The PDK used here is ASAP7 with modified .lib files: the timing, capacitance and power values were changed, while the .lef, .gds and wire RC files are unchanged. All results below are for the modified .lib, and differ from what the original PDK gives.

[src/rtl/mips_cpu_regfile_pkg.sv]
// Shared types, constants and the read-forwarding rule for the GPR port controller.
package mips_cpu_regfile_pkg;

    typedef enum logic [1:0] {
        IDLE,
        SCAN,
        DONE
    } dump_state_t;

    localparam int REQ_ALU    = 0;
    localparam int REQ_LOAD   = 1;
    localparam int REQ_MULDIV = 2;

    localparam int          NUM_GPR  = 32;
    localparam logic [4:0]  ZERO_REG = 5'd0;

    // $0 reads as zero; otherwise the in-flight write wins over the regfile copy.
    function automatic logic [31:0] fwd_read(
        input logic        we,
        input logic [4:0]  wreg,
        input logic [31:0] wdata,
        input logic [4:0]  rreg,
        input logic [31:0] rdata
    );
        if (rreg == ZERO_REG)
            return 32'd0;
        if (we && (wreg == rreg))
            return wdata;
        return rdata;
    endfunction

endpackage

[src/rtl/mips_cpu_rr_arbiter.sv]
// Combinational rotating-priority arbiter: the first set request at or after ptr wins.
module mips_cpu_rr_arbiter #(
    parameter  int NREQ = 3,
    localparam int PW   = $clog2(NREQ)
) (
    input  logic [NREQ-1:0] req,
    input  logic [PW-1:0]   ptr,
    output logic [NREQ-1:0] grant
);

    logic found;
    int   idx;

    always_comb begin
        grant = '0;
        found = 1'b0;
        idx   = 0;
        for (int k = 0; k < NREQ; k++) begin
            idx = (int'(ptr) + k) % NREQ;
            if (!found && req[idx]) begin
                grant[idx] = 1'b1;
                found      = 1'b1;
            end
        end
    end

endmodule

[src/rtl/mips_cpu_regfile_port_ctrl.sv]
// GPR port controller: write-port arbitration, read forwarding and the debug dump sequencer.
module mips_cpu_regfile_port_ctrl
    import mips_cpu_regfile_pkg::*;
#(
    parameter int NREQ  = 3,
    parameter int RR_EN = 1
) (
    input  logic              clk,
    input  logic              reset,
    input  logic [NREQ-1:0]   req_valid,
    input  logic [5*NREQ-1:0] req_reg,
    input  logic [32*NREQ-1:0] req_data,
    output logic [NREQ-1:0]   req_ready,
    output logic              rf_write_enable,
    output logic [4:0]        rf_write_reg,
    output logic [31:0]       rf_write_data,
    output logic [4:0]        rf_read_reg_1,
    output logic [4:0]        rf_read_reg_2,
    input  logic [31:0]       rf_read_data_1,
    input  logic [31:0]       rf_read_data_2,
    input  logic [4:0]        cpu_read_reg_1,
    input  logic [4:0]        cpu_read_reg_2,
    output logic [31:0]       cpu_read_data_1,
    output logic [31:0]       cpu_read_data_2,
    input  logic              cpu_halted,
    output logic              cpu_rd_stall,
    input  logic              dump_start,
    output logic              dump_valid,
    input  logic              dump_ready,
    output logic [4:0]        dump_idx,
    output logic [31:0]       dump_data,
    output logic              dump_done
);

    localparam int PW = $clog2(NREQ);

    logic [PW-1:0]   rr_ptr_q, rr_ptr_d, arb_ptr, gnt_idx;
    logic [NREQ-1:0] grant;
    logic            gnt_any;
    logic [4:0]      gnt_reg;
    logic [31:0]     gnt_data;

    logic            we_q;
    logic [4:0]      wreg_q;
    logic [31:0]     wdata_q;

    dump_state_t     state_q, state_d;
    logic [4:0]      idx_q, idx_d;

    // Fixed priority is the rotating arbiter pinned at requester 0.
    assign arb_ptr = (RR_EN != 0) ? rr_ptr_q : '0;

    mips_cpu_rr_arbiter #(.NREQ(NREQ)) u_arb (
        .req   (req_valid),
        .ptr   (arb_ptr),
        .grant (grant)
    );

    assign req_ready = grant;
    assign gnt_any   = |grant;

    always_comb begin
        gnt_idx  = '0;
        gnt_reg  = '0;
        gnt_data = '0;
        for (int i = 0; i < NREQ; i++) begin
            if (grant[i]) begin
                gnt_idx  = PW'(i);
                gnt_reg  = req_reg[5*i +: 5];
                gnt_data = req_data[32*i +: 32];
            end
        end
        rr_ptr_d = rr_ptr_q;
        if (gnt_any)
            rr_ptr_d = (gnt_idx == PW'(NREQ-1)) ? '0 : gnt_idx + 1'b1;
    end

    // NOTE: state registers use non-blocking assignments so every flop samples pre-edge values.
    always_ff @(posedge clk) begin
        if (reset) begin
            rr_ptr_q <= '0;
            we_q     <= 1'b0;
            wreg_q   <= '0;
            wdata_q  <= '0;
        end else begin
            rr_ptr_q <= rr_ptr_d;
            we_q     <= gnt_any && (gnt_reg != ZERO_REG);
            if (gnt_any) begin
                wreg_q  <= gnt_reg;
                wdata_q <= gnt_data;
            end
        end
    end

    assign rf_write_enable = we_q;
    assign rf_write_reg    = wreg_q;
    assign rf_write_data   = wdata_q;

    // NOTE: every always_comb output gets a default first, so no path can infer a latch.
    always_comb begin
        state_d    = state_q;
        idx_d      = idx_q;
        dump_valid = 1'b0;
        dump_done  = 1'b0;
        unique case (state_q)
            IDLE: begin
                if (dump_start && cpu_halted) begin
                    state_d = SCAN;
                    idx_d   = '0;
                end
            end
            SCAN: begin
                dump_valid = 1'b1;
                if (!cpu_halted)
                    state_d = IDLE;
                else if (dump_ready) begin
                    if (idx_q == 5'(NUM_GPR-1))
                        state_d = DONE;
                    else
                        idx_d = idx_q + 5'd1;
                end
            end
            DONE: begin
                dump_done = 1'b1;
                state_d   = IDLE;
            end
            default: state_d = IDLE;
        endcase
    end

    always_ff @(posedge clk) begin
        if (reset) begin
            state_q <= IDLE;
            idx_q   <= '0;
        end else begin
            state_q <= state_d;
            idx_q   <= idx_d;
        end
    end

    assign cpu_rd_stall  = (state_q == SCAN);
    assign dump_idx      = idx_q;
    assign rf_read_reg_1 = cpu_rd_stall ? idx_q : cpu_read_reg_1;
    assign rf_read_reg_2 = cpu_read_reg_2;

    // While scanning, port 1 carries dump_idx, so cpu_read_data_1 is meaningless (cpu_rd_stall is high).
    assign cpu_read_data_1 = fwd_read(we_q, wreg_q, wdata_q, cpu_read_reg_1, rf_read_data_1);
    assign cpu_read_data_2 = fwd_read(we_q, wreg_q, wdata_q, cpu_read_reg_2, rf_read_data_2);
    assign dump_data       = fwd_read(we_q, wreg_q, wdata_q, idx_q, rf_read_data_1);

endmodule

[config.mk]
export PLATFORM = asap7
export DESIGN_NAME = mips_cpu_regfile_port_ctrl
export DESIGN_NICKNAME = d
export VERILOG_FILES = /design/src/rtl/mips_cpu_regfile_pkg.sv /design/src/rtl/mips_cpu_rr_arbiter.sv /design/src/rtl/mips_cpu_regfile_port_ctrl.sv
export SDC_FILE = /design/constraint.sdc
export NUM_CORES = 1
export LEC_CHECK = 0
export BUFFER_PORTS_ARGS = -buffer_cell BUFx4_ASAP7_75t_R
export CAP_MARGIN = 20
export CORE_MARGIN = 2
export CORE_UTILIZATION = 43
export CORNER = WC
export DETAILED_ROUTE_END_ITERATION = 12
export GPL_ROUTABILITY_DRIVEN = 1
export GPL_TIMING_DRIVEN = 0
export HOLD_SLACK_MARGIN = 8.0
export PLACE_DENSITY = 0.89
export SKIP_CTS_REPAIR_TIMING = 1
export SLEW_MARGIN = 5
export SYNTH_ARGS = -nofsm -noshare
export SYNTH_HDL_FRONTEND = slang
export SYNTH_SLANG_ARGS = --single-unit
export TNS_END_PERCENT = 20
export WC_NLDM_LIB_FILES = /design/modified/asap7sc7p5t_AO_RVT_SS_nldm_211120.lib /design/modified/asap7sc7p5t_INVBUF_RVT_SS_nldm_220122.lib /design/modified/asap7sc7p5t_OA_RVT_SS_nldm_211120.lib /design/modified/asap7sc7p5t_SIMPLE_RVT_SS_nldm_211120.lib /design/modified/asap7sc7p5t_SEQ_RVT_SS_nldm_220123.lib
[constraint.sdc]
# times in ps, capacitances in fF
create_clock -name clk -period 680 [get_ports clk]
set_input_delay 136 -clock clk [delete_from_list [all_inputs] [get_ports clk]]
set_output_delay 136 -clock clk [all_outputs]
set_load 3 [all_outputs]
[asap7_excerpts/config.mk]
# Some lines of asap7/config.mk
# The design's config.mk overrides what is set with ?=.
export DONT_USE_CELLS          = *x1p*_ASAP7* *xp*_ASAP7*
export DONT_USE_CELLS          += SDF* ICG*
export IO_PLACER_H             ?= M4
export IO_PLACER_V             ?= M5
export PLACE_DENSITY ?= 0.60
export MIN_ROUTING_LAYER       ?= M2
export MIN_CLK_ROUTING_LAYER   ?= M4
export MAX_ROUTING_LAYER       ?= M7
[asap7_excerpts/tech.lef]
# Some lines of asap7/lef/asap7_tech_1x_201209.lef
LAYER M2
  TYPE ROUTING ;
  DIRECTION HORIZONTAL ;
  WIDTH 0.018 ;
  PITCH 0.045 0.036 ;
END M2
LAYER M3
  TYPE ROUTING ;
  DIRECTION VERTICAL ;
  PITCH 0.036 ;
  WIDTH 0.018 ;
END M3
LAYER M4
  TYPE ROUTING ;
  DIRECTION HORIZONTAL ;
  PITCH 0.048 ;
  WIDTH 0.024 ;
END M4
LAYER M5
  TYPE ROUTING ;
  DIRECTION VERTICAL ;
  PITCH 0.048 ;
  WIDTH 0.024 ;
END M5
LAYER M6
  TYPE ROUTING ;
  DIRECTION HORIZONTAL ;
  PITCH 0.064 ;
  WIDTH 0.032 ;
END M6
LAYER M7
  TYPE ROUTING ;
  DIRECTION VERTICAL ;
  PITCH 0.064 ;
  WIDTH 0.032 ;
  TYPE ROUTING ;
  DIRECTION VERTICAL ;
END M7
# Some lines of asap7/lef/asap7sc7p5t_28_R_1x_220121a.lef
SITE asap7sc7p5t
  CLASS CORE ;
  SIZE 0.054 BY 0.270 ;
END asap7sc7p5t
[asap7_excerpts/setRC.tcl]
# Some lines of asap7/setRC.tcl
# Resistance in kohm and capacitance in fF, per um of wire. Final timing uses extracted values instead.
set_layer_rc -layer M2 -resistance 4.62311E-02 -capacitance 1.84542E-01
set_layer_rc -layer M3 -resistance 3.63251E-02 -capacitance 1.53955E-01
set_layer_rc -layer M4 -resistance 2.03083E-02 -capacitance 1.89434E-01
set_layer_rc -layer M5 -resistance 1.93005E-02 -capacitance 1.71593E-01
set_layer_rc -layer M6 -resistance 1.18619E-02 -capacitance 1.76146E-01
set_layer_rc -layer M7 -resistance 1.25311E-02 -capacitance 1.47030E-01
set_wire_rc -signal -resistance 3.23151E-02 -capacitance 1.73323E-01
set_wire_rc -clock -resistance 5.13971E-02 -capacitance 1.44549E-01
[asap7_excerpts/modified/cells.lib]
/* modified .lib (not the original values) */
/* An excerpt, not the whole library; the values are the modified ones that the flow read. Cells:
   for some kinds of gate, the type with the most total area after synthesis of the first run. It
   also covers part of the worst setup path after layout of the first run. Delay tables are given
   for some arcs of that path, cut to the rows and columns near its slews and loads. Where several
   tables fit an arc's edges, the slowest sets its delay; tables that set no delay on this path are
   left out. Further tables are examples, with their first few index points only. Units and nominal
   conditions, the same in each file, are given once. Other cells, attributes and tables are
   omitted. */
/* /design/modified/asap7sc7p5t_AO_RVT_SS_nldm_211120.lib (modified) */
library (asap7sc7p5t_AO_RVT_SS_nldm_211120) {
  delay_model : table_lookup;
  capacitive_load_unit (1,ff);
  leakage_power_unit : "1pW";
  time_unit : "1ps";
  voltage_unit : "1V";
  nom_voltage : 0.63;
  lu_table_template (delay_template_7x7_x1) {
    variable_1 : input_net_transition;
    variable_2 : total_output_net_capacitance;
  }
  power_lut_template (power_template_7x7_x1) {
    variable_1 : input_transition_time;
    variable_2 : total_output_net_capacitance;
  }
  cell (AO21x1_ASAP7_75t_R) {
    area : 0.08748;
    leakage_power () {
      value : 702.051;
    }
    pin (Y) {
      direction : output;
      function : "(A1 * A2) + (B)";
      timing () {
        related_pin : "A2";
        timing_sense : positive_unate;
        timing_type : combinational;
        cell_fall (delay_template_7x7_x1) {
          index_1 ("20, 40, 80");
          index_2 ("0.72, 1.44");
          values ( \
            "44.8009, 51.0685", \
            "52.6795, 58.8641", \
            "63.4273, 70.1107" \
          );
        }
      }
      internal_power () {
        related_pin : "B";
        when : "(!A1 * !A2)";
        rise_power (power_template_7x7_x1) {
          index_1 ("5, 10, 20");
          index_2 ("0.72, 1.44, 2.88");
          values ( \
            "0.127979, 0.132178, 0.135386", \
            "0.124272, 0.128633, 0.132145", \
            "0.117456, 0.121315, 0.125684" \
          );
        }
      }
    }
    pin (A1) {
      direction : input;
      capacitance : 0.499071;
    }
    pin (A2) {
      direction : input;
      capacitance : 0.512404;
    }
    pin (B) {
      direction : input;
      capacitance : 0.513267;
    }
  }
}
/* /design/modified/asap7sc7p5t_INVBUF_RVT_SS_nldm_220122.lib (modified) */
library (asap7sc7p5t_INVBUF_RVT_SS_nldm_211120) {
  lu_table_template (delay_template_7x7_x1) {
    variable_1 : input_net_transition;
    variable_2 : total_output_net_capacitance;
  }
  cell (BUFx2_ASAP7_75t_R) {
    area : 0.0729;
    leakage_power () {
      value : 886.373;
    }
    pin (Y) {
      direction : output;
      function : "A";
    }
    pin (A) {
      direction : input;
      capacitance : 0.47611;
    }
  }
  cell (BUFx4f_ASAP7_75t_R) {
    area : 0.11664;
    pin (Y) {
      direction : output;
      function : "A";
      timing () {
        related_pin : "A";
        timing_sense : positive_unate;
        timing_type : combinational;
        cell_fall (delay_template_7x7_x1) {
          index_1 ("20, 40");
          index_2 ("2.88, 5.76, 11.52");
          values ( \
            "31.1469, 35.6506, 43.386", \
            "38.0145, 42.5651, 50.2949" \
          );
        }
      }
    }
    pin (A) {
      direction : input;
      capacitance : 0.891695;
    }
  }
  cell (INVx1_ASAP7_75t_R) {
    area : 0.04374;
    leakage_power () {
      value : 275.792;
    }
    pin (Y) {
      direction : output;
      function : "!A";
      timing () {
        related_pin : "A";
        timing_sense : negative_unate;
        timing_type : combinational;
        cell_rise (delay_template_7x7_x1) {
          index_1 ("5, 10, 20");
          index_2 ("0.72, 1.44, 2.88");
          values ( \
            "17.1893, 25.2983, 41.3102", \
            "20.2505, 28.4154, 44.4456", \
            "26.3133, 34.6498, 50.716" \
          );
        }
      }
    }
    pin (A) {
      direction : input;
      capacitance : 0.486163;
    }
  }
}
/* /design/modified/asap7sc7p5t_OA_RVT_SS_nldm_211120.lib (modified) */
library (asap7sc7p5t_OA_RVT_SS_nldm_211120) {
  lu_table_template (delay_template_7x7_x1) {
    variable_1 : input_net_transition;
    variable_2 : total_output_net_capacitance;
  }
  cell (OA21x2_ASAP7_75t_R) {
    area : 0.10206;
    leakage_power () {
      value : 1547.32;
    }
    pin (Y) {
      direction : output;
      function : "(A1 * B) + (A2 * B)";
      timing () {
        related_pin : "A1";
        timing_sense : positive_unate;
        timing_type : combinational;
        cell_rise (delay_template_7x7_x1) {
          index_1 ("5, 10");
          index_2 ("1.44, 2.88");
          values ( \
            "46.5038, 55.4392", \
            "48.8617, 57.8094" \
          );
        }
      }
    }
    pin (A1) {
      direction : input;
      capacitance : 0.441184;
    }
    pin (A2) {
      direction : input;
      capacitance : 0.466915;
    }
    pin (B) {
      direction : input;
      capacitance : 0.457183;
    }
  }
}
/* /design/modified/asap7sc7p5t_SIMPLE_RVT_SS_nldm_211120.lib (modified) */
library (asap7sc7p5t_SIMPLE_RVT_SS_nldm_211120) {
  lu_table_template (delay_template_7x7_x1) {
    variable_1 : input_net_transition;
    variable_2 : total_output_net_capacitance;
  }
  power_lut_template (power_template_7x7_x1) {
    variable_1 : input_transition_time;
    variable_2 : total_output_net_capacitance;
  }
  cell (AND2x2_ASAP7_75t_R) {
    area : 0.08748;
    leakage_power () {
      value : 1400.25;
    }
    pin (Y) {
      direction : output;
      function : "(A * B)";
      timing () {
        related_pin : "B";
        timing_sense : positive_unate;
        timing_type : combinational;
        cell_fall (delay_template_7x7_x1) {
          index_1 ("10, 20, 40");
          index_2 ("1.44, 2.88");
          values ( \
            "28.9281, 33.4431", \
            "32.3603, 36.873", \
            "39.2734, 43.7035" \
          );
        }
      }
    }
    pin (A) {
      direction : input;
      capacitance : 0.443021;
    }
    pin (B) {
      direction : input;
      capacitance : 0.485484;
    }
  }
  cell (NAND2x1_ASAP7_75t_R) {
    area : 0.08748;
    leakage_power () {
      value : 713.93;
    }
    pin (Y) {
      direction : output;
      function : "(!A) + (!B)";
      timing () {
        related_pin : "A";
        timing_sense : negative_unate;
        timing_type : combinational;
        cell_rise (delay_template_7x7_x1) {
          index_1 ("5, 10, 20");
          index_2 ("0.72, 1.44, 2.88");
          values ( \
            "16.4549, 21.6725, 31.8878", \
            "18.2623, 23.5247, 33.7825", \
            "22.1512, 27.3817, 37.6398" \
          );
        }
      }
    }
    pin (A) {
      direction : input;
      capacitance : 0.73067;
    }
    pin (B) {
      direction : input;
      capacitance : 0.730311;
    }
  }
  cell (NOR2x1_ASAP7_75t_R) {
    area : 0.08748;
    leakage_power () {
      value : 649.214;
    }
    pin (Y) {
      direction : output;
      function : "(!A * !B)";
      timing () {
        related_pin : "A";
        timing_sense : negative_unate;
        timing_type : combinational;
        cell_rise (delay_template_7x7_x1) {
          index_1 ("5, 10, 20");
          index_2 ("0.72, 1.44");
          values ( \
            "15.0603, 20.0824", \
            "16.8229, 21.8823", \
            "19.8744, 24.9715" \
          );
        }
      }
      internal_power () {
        related_pin : "B";
        rise_power (power_template_7x7_x1) {
          index_1 ("5, 10");
          index_2 ("0.72, 1.44, 2.88");
          values ( \
            "0.177272, 0.179852, 0.181269", \
            "0.172519, 0.175614, 0.178203" \
          );
        }
      }
    }
    pin (A) {
      direction : input;
      capacitance : 0.82738;
    }
    pin (B) {
      direction : input;
      capacitance : 0.840976;
    }
  }
  cell (OR3x1_ASAP7_75t_R) {
    area : 0.08748;
    leakage_power () {
      value : 516.748;
    }
    pin (Y) {
      direction : output;
      function : "(A) + (B) + (C)";
    }
    pin (A) {
      direction : input;
      capacitance : 0.609589;
    }
    pin (B) {
      direction : input;
      capacitance : 0.567102;
    }
    pin (C) {
      direction : input;
      capacitance : 0.567681;
    }
  }
  cell (OR4x1_ASAP7_75t_R) {
    area : 0.10206;
    pin (Y) {
      direction : output;
      function : "(A) + (B) + (C) + (D)";
      timing () {
        related_pin : "D";
        timing_sense : positive_unate;
        timing_type : combinational;
        cell_fall (delay_template_7x7_x1) {
          index_1 ("10, 20");
          index_2 ("0.72, 1.44");
          values ( \
            "60.2265, 66.7886", \
            "62.0932, 68.6638" \
          );
        }
      }
    }
    pin (A) {
      direction : input;
      capacitance : 0.614927;
    }
    pin (B) {
      direction : input;
      capacitance : 0.565967;
    }
    pin (C) {
      direction : input;
      capacitance : 0.561497;
    }
    pin (D) {
      direction : input;
      capacitance : 0.58269;
    }
  }
  cell (XNOR2x2_ASAP7_75t_R) {
    area : 0.16038;
    leakage_power () {
      value : 1311.98;
    }
    pin (Y) {
      direction : output;
      function : "(A * B) + (!A * !B)";
      timing () {
        related_pin : "A";
        timing_sense : negative_unate;
        timing_type : combinational;
        when : "!B";
        cell_fall (delay_template_7x7_x1) {
          index_1 ("40, 80, 160");
          index_2 ("1.44, 2.88");
          values ( \
            "61.5027, 67.0042", \
            "70.226, 75.7629", \
            "83.0226, 88.5086" \
          );
        }
      }
    }
    pin (A) {
      direction : input;
      capacitance : 0.811972;
    }
    pin (B) {
      direction : input;
      capacitance : 0.772912;
    }
  }
}
/* /design/modified/asap7sc7p5t_SEQ_RVT_SS_nldm_220123.lib (modified) */
library (asap7sc7p5t_SEQ_RVT_SS_nldm_220123) {
  lu_table_template (delay_template_7x7) {
    variable_1 : input_net_transition;
    variable_2 : total_output_net_capacitance;
  }
  power_lut_template (passive_power_template_7x1) {
    variable_1 : input_transition_time;
  }
  cell (DFFHQNx1_ASAP7_75t_R) {
    area : 0.2916;
    leakage_power () {
      value : 1637.08;
    }
    pin (QN) {
      direction : output;
      function : "IQN";
      timing () {
        related_pin : "CLK";
        timing_sense : non_unate;
        timing_type : rising_edge;
        cell_rise (delay_template_7x7) {
          index_1 ("20, 40, 80");
          index_2 ("2.88, 5.76");
          values ( \
            "86.9631, 106.39", \
            "93.2172, 112.64", \
            "102.751, 122.176" \
          );
        }
      }
    }
    pin (CLK) {
      direction : input;
      capacitance : 0.397508;
      internal_power () {
        when : "(!D * !QN)";
        fall_power (passive_power_template_7x1) {
          index_1 ("5, 10, 20");
          values ( \
            "0.559614, 0.557007, 0.551926" \
          );
        }
      }
    }
    pin (D) {
      direction : input;
      capacitance : 0.467006;
    }
    ff (IQN,IQNN) {
      clocked_on : "CLK";
      next_state : "!D";
    }
  }
}
The following results are with the modified .lib, not the original.
Use of the excerpt's cells after synthesis of the first run
Instances and area
  DFFHQNx1: number 47, total area 13.705 sq um
  NOR2x1: number 136, total area 11.897 sq um
  AO21x1: number 109, total area 9.535 sq um
  AND2x2: number 98, total area 8.573 sq um
  OA21x2: number 43, total area 4.389 sq um
  BUFx2: number 55, total area 4.010 sq um
  INVx1: number 49, total area 2.143 sq um
  XNOR2x2: number 7, total area 1.123 sq um
  OR3x1: number 8, total area 0.700 sq um
  OR4x1: number 5, total area 0.510 sq um
  NAND2x1: number 4, total area 0.350 sq um
  BUFx4f: number 1, total area 0.117 sq um
  types not in the excerpt (17): number 81, total area 11.197 sq um
  total: number 643, total area 68.249 sq um

Cell delays on the worst setup path of the routed design of the first run
With extracted wires. A load is pins plus wire; the timer also models wire resistance, so a delay can differ from the table's value at that load.
Launch
  kind: reg-to-output
  clock arrival at the launching flip-flop: 80.2 ps
Arcs
  DFFHQNx1: arc CLK -> QN, transitions rise -> rise, wire delay to the input 0.0 ps, slew at the input 36.7 ps, load 4.04 fF, cell delay 99.7 ps
  XNOR2x2: arc A -> Y, transitions rise -> fall, wire delay to the input 0.6 ps, slew at the input 70.3 ps, load 0.65 fF, cell delay 65.1 ps
  OR4x1: arc D -> Y, transitions fall -> fall, wire delay to the input 0.0 ps, slew at the input 15.5 ps, load 0.69 fF, cell delay 60.9 ps
  OR3x1: arc B -> Y, transitions fall -> fall, wire delay to the input 0.1 ps, slew at the input 22.5 ps, load 1.12 fF, cell delay 51.2 ps
  BUFx6f: arc A -> Y, transitions fall -> fall, wire delay to the input 0.1 ps, slew at the input 24.3 ps, load 13.96 fF, cell delay 38.5 ps
  BUFx4f: arc A -> Y, transitions fall -> fall, wire delay to the input 5.4 ps, slew at the input 37.2 ps, load 6.67 fF, cell delay 42.6 ps
  AO21x1: arc A2 -> Y, transitions fall -> fall, wire delay to the input 0.2 ps, slew at the input 24.5 ps, load 0.91 fF, cell delay 48.2 ps
  AND2x2: arc B -> Y, transitions fall -> fall, wire delay to the input 0.1 ps, slew at the input 23.4 ps, load 0.75 fF, cell delay 31.4 ps
  BUFx4: arc A -> Y, transitions fall -> fall, wire delay to the input 0.1 ps, slew at the input 11.7 ps, load 3.49 fF, cell delay 42.5 ps
At the end point
  arrival time: 567.4 ps
  required time: 544.0 ps
  setup slack: -23.4 ps

The following results are with the modified .lib, not the original.
==> results of run 1 <==
[through the flow]
| stage | instance area, sq um | setup TNS (ps) | std cells | total power (W) |
|---|---|---|---|---|
| after CTS | 107 | -6786 | 1089 | 0.000265 |
| after global routing | 115 | -2075 | 1111 | 0.000283 |
| final | 115 | -682 | 1111 | 0.000276 |
| after detailed placement | 106 | -2159 | 1082 | 0.000237 |
| after floorplan | 68.2 | 0 | 643 | 0.000180 |
| after global placement | 106 | -2048 | 1082 | 0.000236 |
[where the power goes]
part           internal [W]   total, W  leakage (nW)  switching, W
clock network     0.0000123  0.0000308          4.73     0.0000185
logic             0.0000969   0.000148           813     0.0000507
registers         0.0000873  0.0000967          67.8    0.00000927
[cells in the mapped netlist]
library cell,instances
NOR2x1,136
AO21x1,109
AND2x2,98
BUFx2,55
INVx1,49
DFFHQNx1,47
OA21x2,43
AO222x2,37
AND3x1,9
OR3x1,8
XNOR2x2,7
INVx2,5
OR4x1,5
BUFx3,4
NAND2x1,4
OA211x2,4
OR5x1,4
AOI21x1,3
OR2x2,3
XOR2x2,3
AO22x1,2
AND5x1,1
AO221x1,1
AO32x1,1
AOI211x1,1
BUFx4f,1
NAND3x1,1
OA222x2,1
OAI21x1,1
[per-layer routing]
| metal | track usage | vias up | part of all wire |
|---|---|---|---|
| M1 | - | 2937 | - |
| M2 | 0.226 | 3744 | 0.33 |
| M3 | 0.208 | 671 | 0.43 |
| M4 | 0.0682 | 220 | 0.14 |
| M5 | 0.0683 | 0 | 0.096 |
| M6 | 0 | 0 | 0 |
| M7 | 0 | - | 0 |
[layout make-up]
class | count | area, sq um | share of cell area
clock buffer | 6 | 0.583 | 0.00509
tap | 92 | 2.68 | 0.0234
clock inverter | 1 | 0.0729 | 0.000636
buffer | 59 | 6.77 | 0.0591
inverter | 54 | 2.48 | 0.0216
sequential | 47 | 13.7 | 0.120
multi-input combinational | 483 | 48.4 | 0.422
timing repair buffer | 369 | 39.9 | 0.348
[logic make-up (layout without fill, tap and decap cells)]
logic type	count (synthesis)	count (layout)	synth area share
and+or+nand+nor	269	270	0.349
AOI/OAI and AO/OA	203	203	0.325
buffers and inverters	114	489	0.101
DFF	47	47	0.201
xor gates and xnor gates	10	10	0.0235
[cells in the final DEF (no fill, tap or decap), types with 3 or more instances in the layout]
cell / instances
BUFx2: 35
NOR2x2: 8
BUFx6f: 64
AO222x2: 37
OA211x2: 4
OR4x1: 5
DFFHQNx1: 47
OA21x2: 43
BUFx12f: 9
BUFx4f: 4
AND3x1: 9
AOI21x1: 3
NOR2x1: 128
OR3x1: 8
OR5x1: 4
AND2x2: 98
INVx1: 47
XOR2x2: 3
INVx2: 6
AO21x1: 109
BUFx4: 299
XNOR2x2: 7
NAND2x1: 4
BUFx3: 23
[how the worst max path moves through the flow]
stage                                 start                   to  cells after the start  slack [ps]
2_1_floorplan             cpu_read_reg_1[0]  cpu_read_data_1[10]                      8          60
3_3_place_gp              cpu_read_reg_2[4]   cpu_read_data_2[9]                     10         -43
3_5_place_dp              cpu_read_reg_2[4]  cpu_read_data_2[18]                     10         -49
4_1_cts        rf_write_reg[4]$_SDFFE_PP0P_  cpu_read_data_2[18]                      9         -84
5_1_grt        rf_write_reg[0]$_SDFFE_PP0P_   cpu_read_data_1[9]                      8         -35
6_report       rf_write_reg[0]$_SDFFE_PP0P_   cpu_read_data_1[9]                      8         -23
[worst max-delay path, stage by stage (launching register included)]
cell and delay, ps:
DFFHQNx1 100, XNOR2x2 65, OR4x1 61, OR3x1 51, BUFx6f 39, BUFx4f 43
AO21x1 48, AND2x2 31, BUFx4 43
==> flow_summary.yaml, run 1 <==
detailed_routing:
  finalWirelength_um: 2870
  vias: 7572
  firstDrtPassIters: 4
  m2_length_um: 950
  initialDrtViolationCount: 167
  wl_m3_um: 1230
  m4_length_um: 408
  wl_per_cell_um: 2.58
  ant_nets: 0
  drcViolationCount: 0
  via_per_inst: 6.82
setup_path:
  end_kind: "primary output"
  r2r_start: "arb_ptr[1]$_SDFFE_PP0P_"
  crit_type: "reg -> out"
  required_ps: 544
  path_max_fanout: 10
  timing.rr.end: "rf_write_data[16]$_SDFFE_PP0P_"
  reg2reg_slack_ps: 133
  arrival_ps: 567
  critPathLaunchType: "flip-flop"
  rr_worst_depth: 7
floorplanning:
  die_h_um: 16.6
  dieWidth_um: 16.6
  dieArea_sq_um: 275
  num_io_pins: 348
  start_util: 0.439
  fp-row-count: 46
  core_area_sq_um: 156
cts:
  path_clk_slew_ps: 37
  cts_sinks: 47
  cts_buffers: 5
  cts_buffer_depth: 2
  clk_latency_ps: 81
  clockRootBuffer: "BUFx4"
  cts_max_level: 2
  cts_tree: "built"
cells_and_area:
  syn_to_final_growth_pct: 67.8
  final_nets: 1212
  largest_reg_flops: 32
  num-fill-cells: 806
  antenna_cells: 0
  drive_gt1_frac: 0.635
  post-route-util: 0.736
timing:
  grt_setup_unrepaired: "true"
  hold_slack_ps: 84.3
  finalSetupViolCount: 84
  setup_ws_ps: -23.4
  drv_slew: 0
  min_period_over_period: 1.03
  max_freq_ghz: 1.42
  slew_headroom: 0.535
  finalHoldViolCount: 0
  min_period_ps: 703
  tightest_slew_ps: 149
  clock_skew_ps: 5.24
synth:
  synthCells: 643
  netlist.area_leader.share: 0.201
  yosys_warnings: 1
  syn_area_sq_um: 68.2
  ys_seq_area_frac: 0.201
  yosysUniqueCellTypes: 29
  ys_ff_latch: 47
  syn-num-nets: 836
  synth_top_cell_by_area: "DFFHQNx1"
  syn_area_per_cell_sq_um: 0.106
  yosys-top-cells-area: "DFFHQNx1, NOR2x1, AO21x1, AND2x2, AO222x2"
global_routing:
  first_global_vias: 6922
  track_usage: 0.115
  grt_max_degree: 14
  grt_first_pass_wirelength_um: 4020
  grt_overflow: 0
placed_design:
  port_buffers: 347
  place.detailed.hpwl_um: 2410
  preCtsSetupSlack_ps: -49.1
  routabilityCongestion: 0.588
status:
  violations: "setup timing"
  outcome: "finished, violations left"
power:
  leakage_nw: 886
  ir_worst_vdd_mv: 1.03
  powerDensity_nw_per_um2: 2410
hold_path:
  hp-class: "in -> reg"
  hp-start: "reset"
  whs_path_depth: 2
  hold_end: "arb_ptr[0]$_SDFFE_PP0P_"
run:
  maxCapViolCount: 0
Note: power is estimated with default switching activity, not from simulation.
==> run 2, diff against run 1 <==
- CELL_PAD_IN_SITES_DETAIL_PLACEMENT: unset -> 1
- CELL_PAD_IN_SITES_GLOBAL_PLACEMENT: unset -> 1
- CORE_UTILIZATION: 43 -> 31
- PLACE_DENSITY: 0.89 -> 0.91
The following results are with the modified .lib, not the original.
==> run 2 against run 1 <==
The flow still finishes with violations (setup timing). Clock-buffer cell count up 1. Setup slack worse by 3.2 ps. Critical path depth up 1. Core utilization down 21 points. Highest routed layer unchanged.
==> flow_summary.yaml, run 2 (synthesis gave the netlist of run 1 again) <==
status:
  outcome: "finished, violations left"
  violations: "setup timing"
timing:
  finalHoldViolCount: 0
  setup_ws_ps: -26.6
  tightest_slew_ps: 166
  hold_slack_ps: 79.6
  slew_headroom: 0.481
  min_period_over_period: 1.04
  clock_skew_ps: 4.90
  finalSetupViolCount: 96
  grt_setup_unrepaired: "true"
  drv_slew: 0
  fin_tns_setup_ps: -1417
  max_freq_ghz: 1.42
  min_period_ps: 707
cts:
  clk_latency_ps: 84
  cts_tree: "built"
  cts_sinks: 47
  clockRootBuffer: "BUFx4"
  cts_buffers: 5
  cts_buffer_depth: 2
  path_clk_slew_ps: 40
  cts_max_level: 2
placed_design:
  place_area_sq_um: 107
  routabilityCongestion: 0.597
  preCtsSetupSlack_ps: -48.8
  port_buffers: 347
  place.detailed.hpwl_um: 2700
  dpl.cell_count: 1098
cells_and_area:
  antenna_cells: 0
  syn_to_final_growth_pct: 66.6
  drive_gt1_frac: 0.626
  final_nets: 1209
  largest_reg_flops: 32
  final_common_cell: "BUFx4"
  fin_area_sq_um: 114
  instances_no_fill: 1125
  num-fill-cells: 1622
  layout_common_cells: "BUFx4, NOR2x1, AO21x1"
detailed_routing:
  vias: 7592
  ant_nets: 0
  m4_length_um: 444
  m2_length_um: 1090
  wl_m3_um: 1400
  initialDrtViolationCount: 127
  drcViolationCount: 0
  finalWirelength_um: 3220
  via_per_inst: 6.75
  wl_per_cell_um: 2.86
  firstDrtPassIters: 3
floorplanning:
  die_h_um: 18.8
  dieArea_sq_um: 355
  start_util: 0.318
  fp-row-count: 54
  dieWidth_um: 18.8
  num_io_pins: 348
  core_area_sq_um: 215
setup_path:
  end_kind: "primary output"
  required_ps: 544
  path_max_fanout: 10
  arrival_ps: 571
  critPathLaunchType: "flip-flop"
  crit_slowest_cell: "DFFHQNx1"
  crit_type: "reg -> out"
  path_cells: "XNOR2x2 > OR4x1 > OR3x1 > BUFx6f > BUFx12f > NOR2x1 > AO21x1 > AND2x2 > BUFx4"
  max_stage_delay_ps: 101
global_routing:
  first_global_vias: 7397
  grt_max_degree: 15
  track_usage: 0.103
  grt_first_pass_wirelength_um: 4540
  grt_overflow: 0
power:
  leakage_nw: 860
  ir_worst_vdd_mv: 1.19
  powerDensity_nw_per_um2: 2510
run:
  maxCapViolCount: 0
hold_path:
  hp-class: "in -> reg"
[run 2: cell types whose count changed in the layout (fill, tap and decap cells not counted), sizes merged]
cell  change
BUF       -2
[run 2: layer usage]
| metal | vias up | track usage | part of all wire |
|---|---|---|---|
| M1 | 2932 | - | - |
| M2 | 3909 | 0.192 | 0.34 |
| M3 | 522 | 0.185 | 0.43 |
| M4 | 229 | 0.0732 | 0.14 |
| M5 | 0 | 0.0591 | 0.091 |
| M6 | 0 | 0 | 0 |
| M7 | - | 0 | 0 |
[run 2: layout make-up]
cell class | instances | area, sq um | area share
Sequential cell | 47 | 13.7 | 0.121
Timing Repair Buffer | 366 | 39.1 | 0.344
Tap cell | 108 | 3.15 | 0.0277
Clock inverter | 1 | 0.0729 | 0.000641
Clock buffer | 7 | 0.889 | 0.00782
Buffer | 59 | 6.47 | 0.0569
Inverter | 54 | 2.48 | 0.0218
Multi-Input combinational cell | 483 | 47.8 | 0.420
[run 2: worst paths after layout]
| check | start | end | slack, ps | cells after the start |
|---|---|---|---|---|
| worst max-delay path | rf_write_reg[3]$_SDFFE_PP0P_ | cpu_read_data_1[10] | -27 | 9 |
| worst min-delay path | reset | dump_idx[3]$_SDFFE_PP0P_ | 80 | 2 |
| worst max register to register | arb_ptr[1]$_SDFFE_PP0P_ | rf_write_data[13]$_SDFFE_PP0P_ | 125 | 7 |
| worst min register to register | dump_idx[4]$_SDFFE_PP0P_ | dump_idx[4]$_SDFFE_PP0P_ | 112 | 1 |
[run 2: power by group]
group | switching (W) | internal [W]
Combinational | 0.0000515 | 0.0000962
Sequential | 0.00000913 | 0.0000872
Clock | 0.0000207 | 0.0000200
[run 2: stage by stage]
stage,utilization,total power [W]
after global routing,0.529,0.000294
after global placement,0.497,0.000237
after detailed placement,0.497,0.000238
after CTS,0.501,0.000277
final,0.529,0.000286
after floorplan,-,0.000180
[run 2: worst max-delay path, delay by kind of cell, from the launching register on]
kind / cells / cell delay [ps]
buffers and inverters: 3 / 114
XOR/XNOR: 1 / 64
flip-flops: 1 / 101
AO/OA/AOI/OAI: 1 / 37
AND/OR/NAND/NOR: 4 / 161
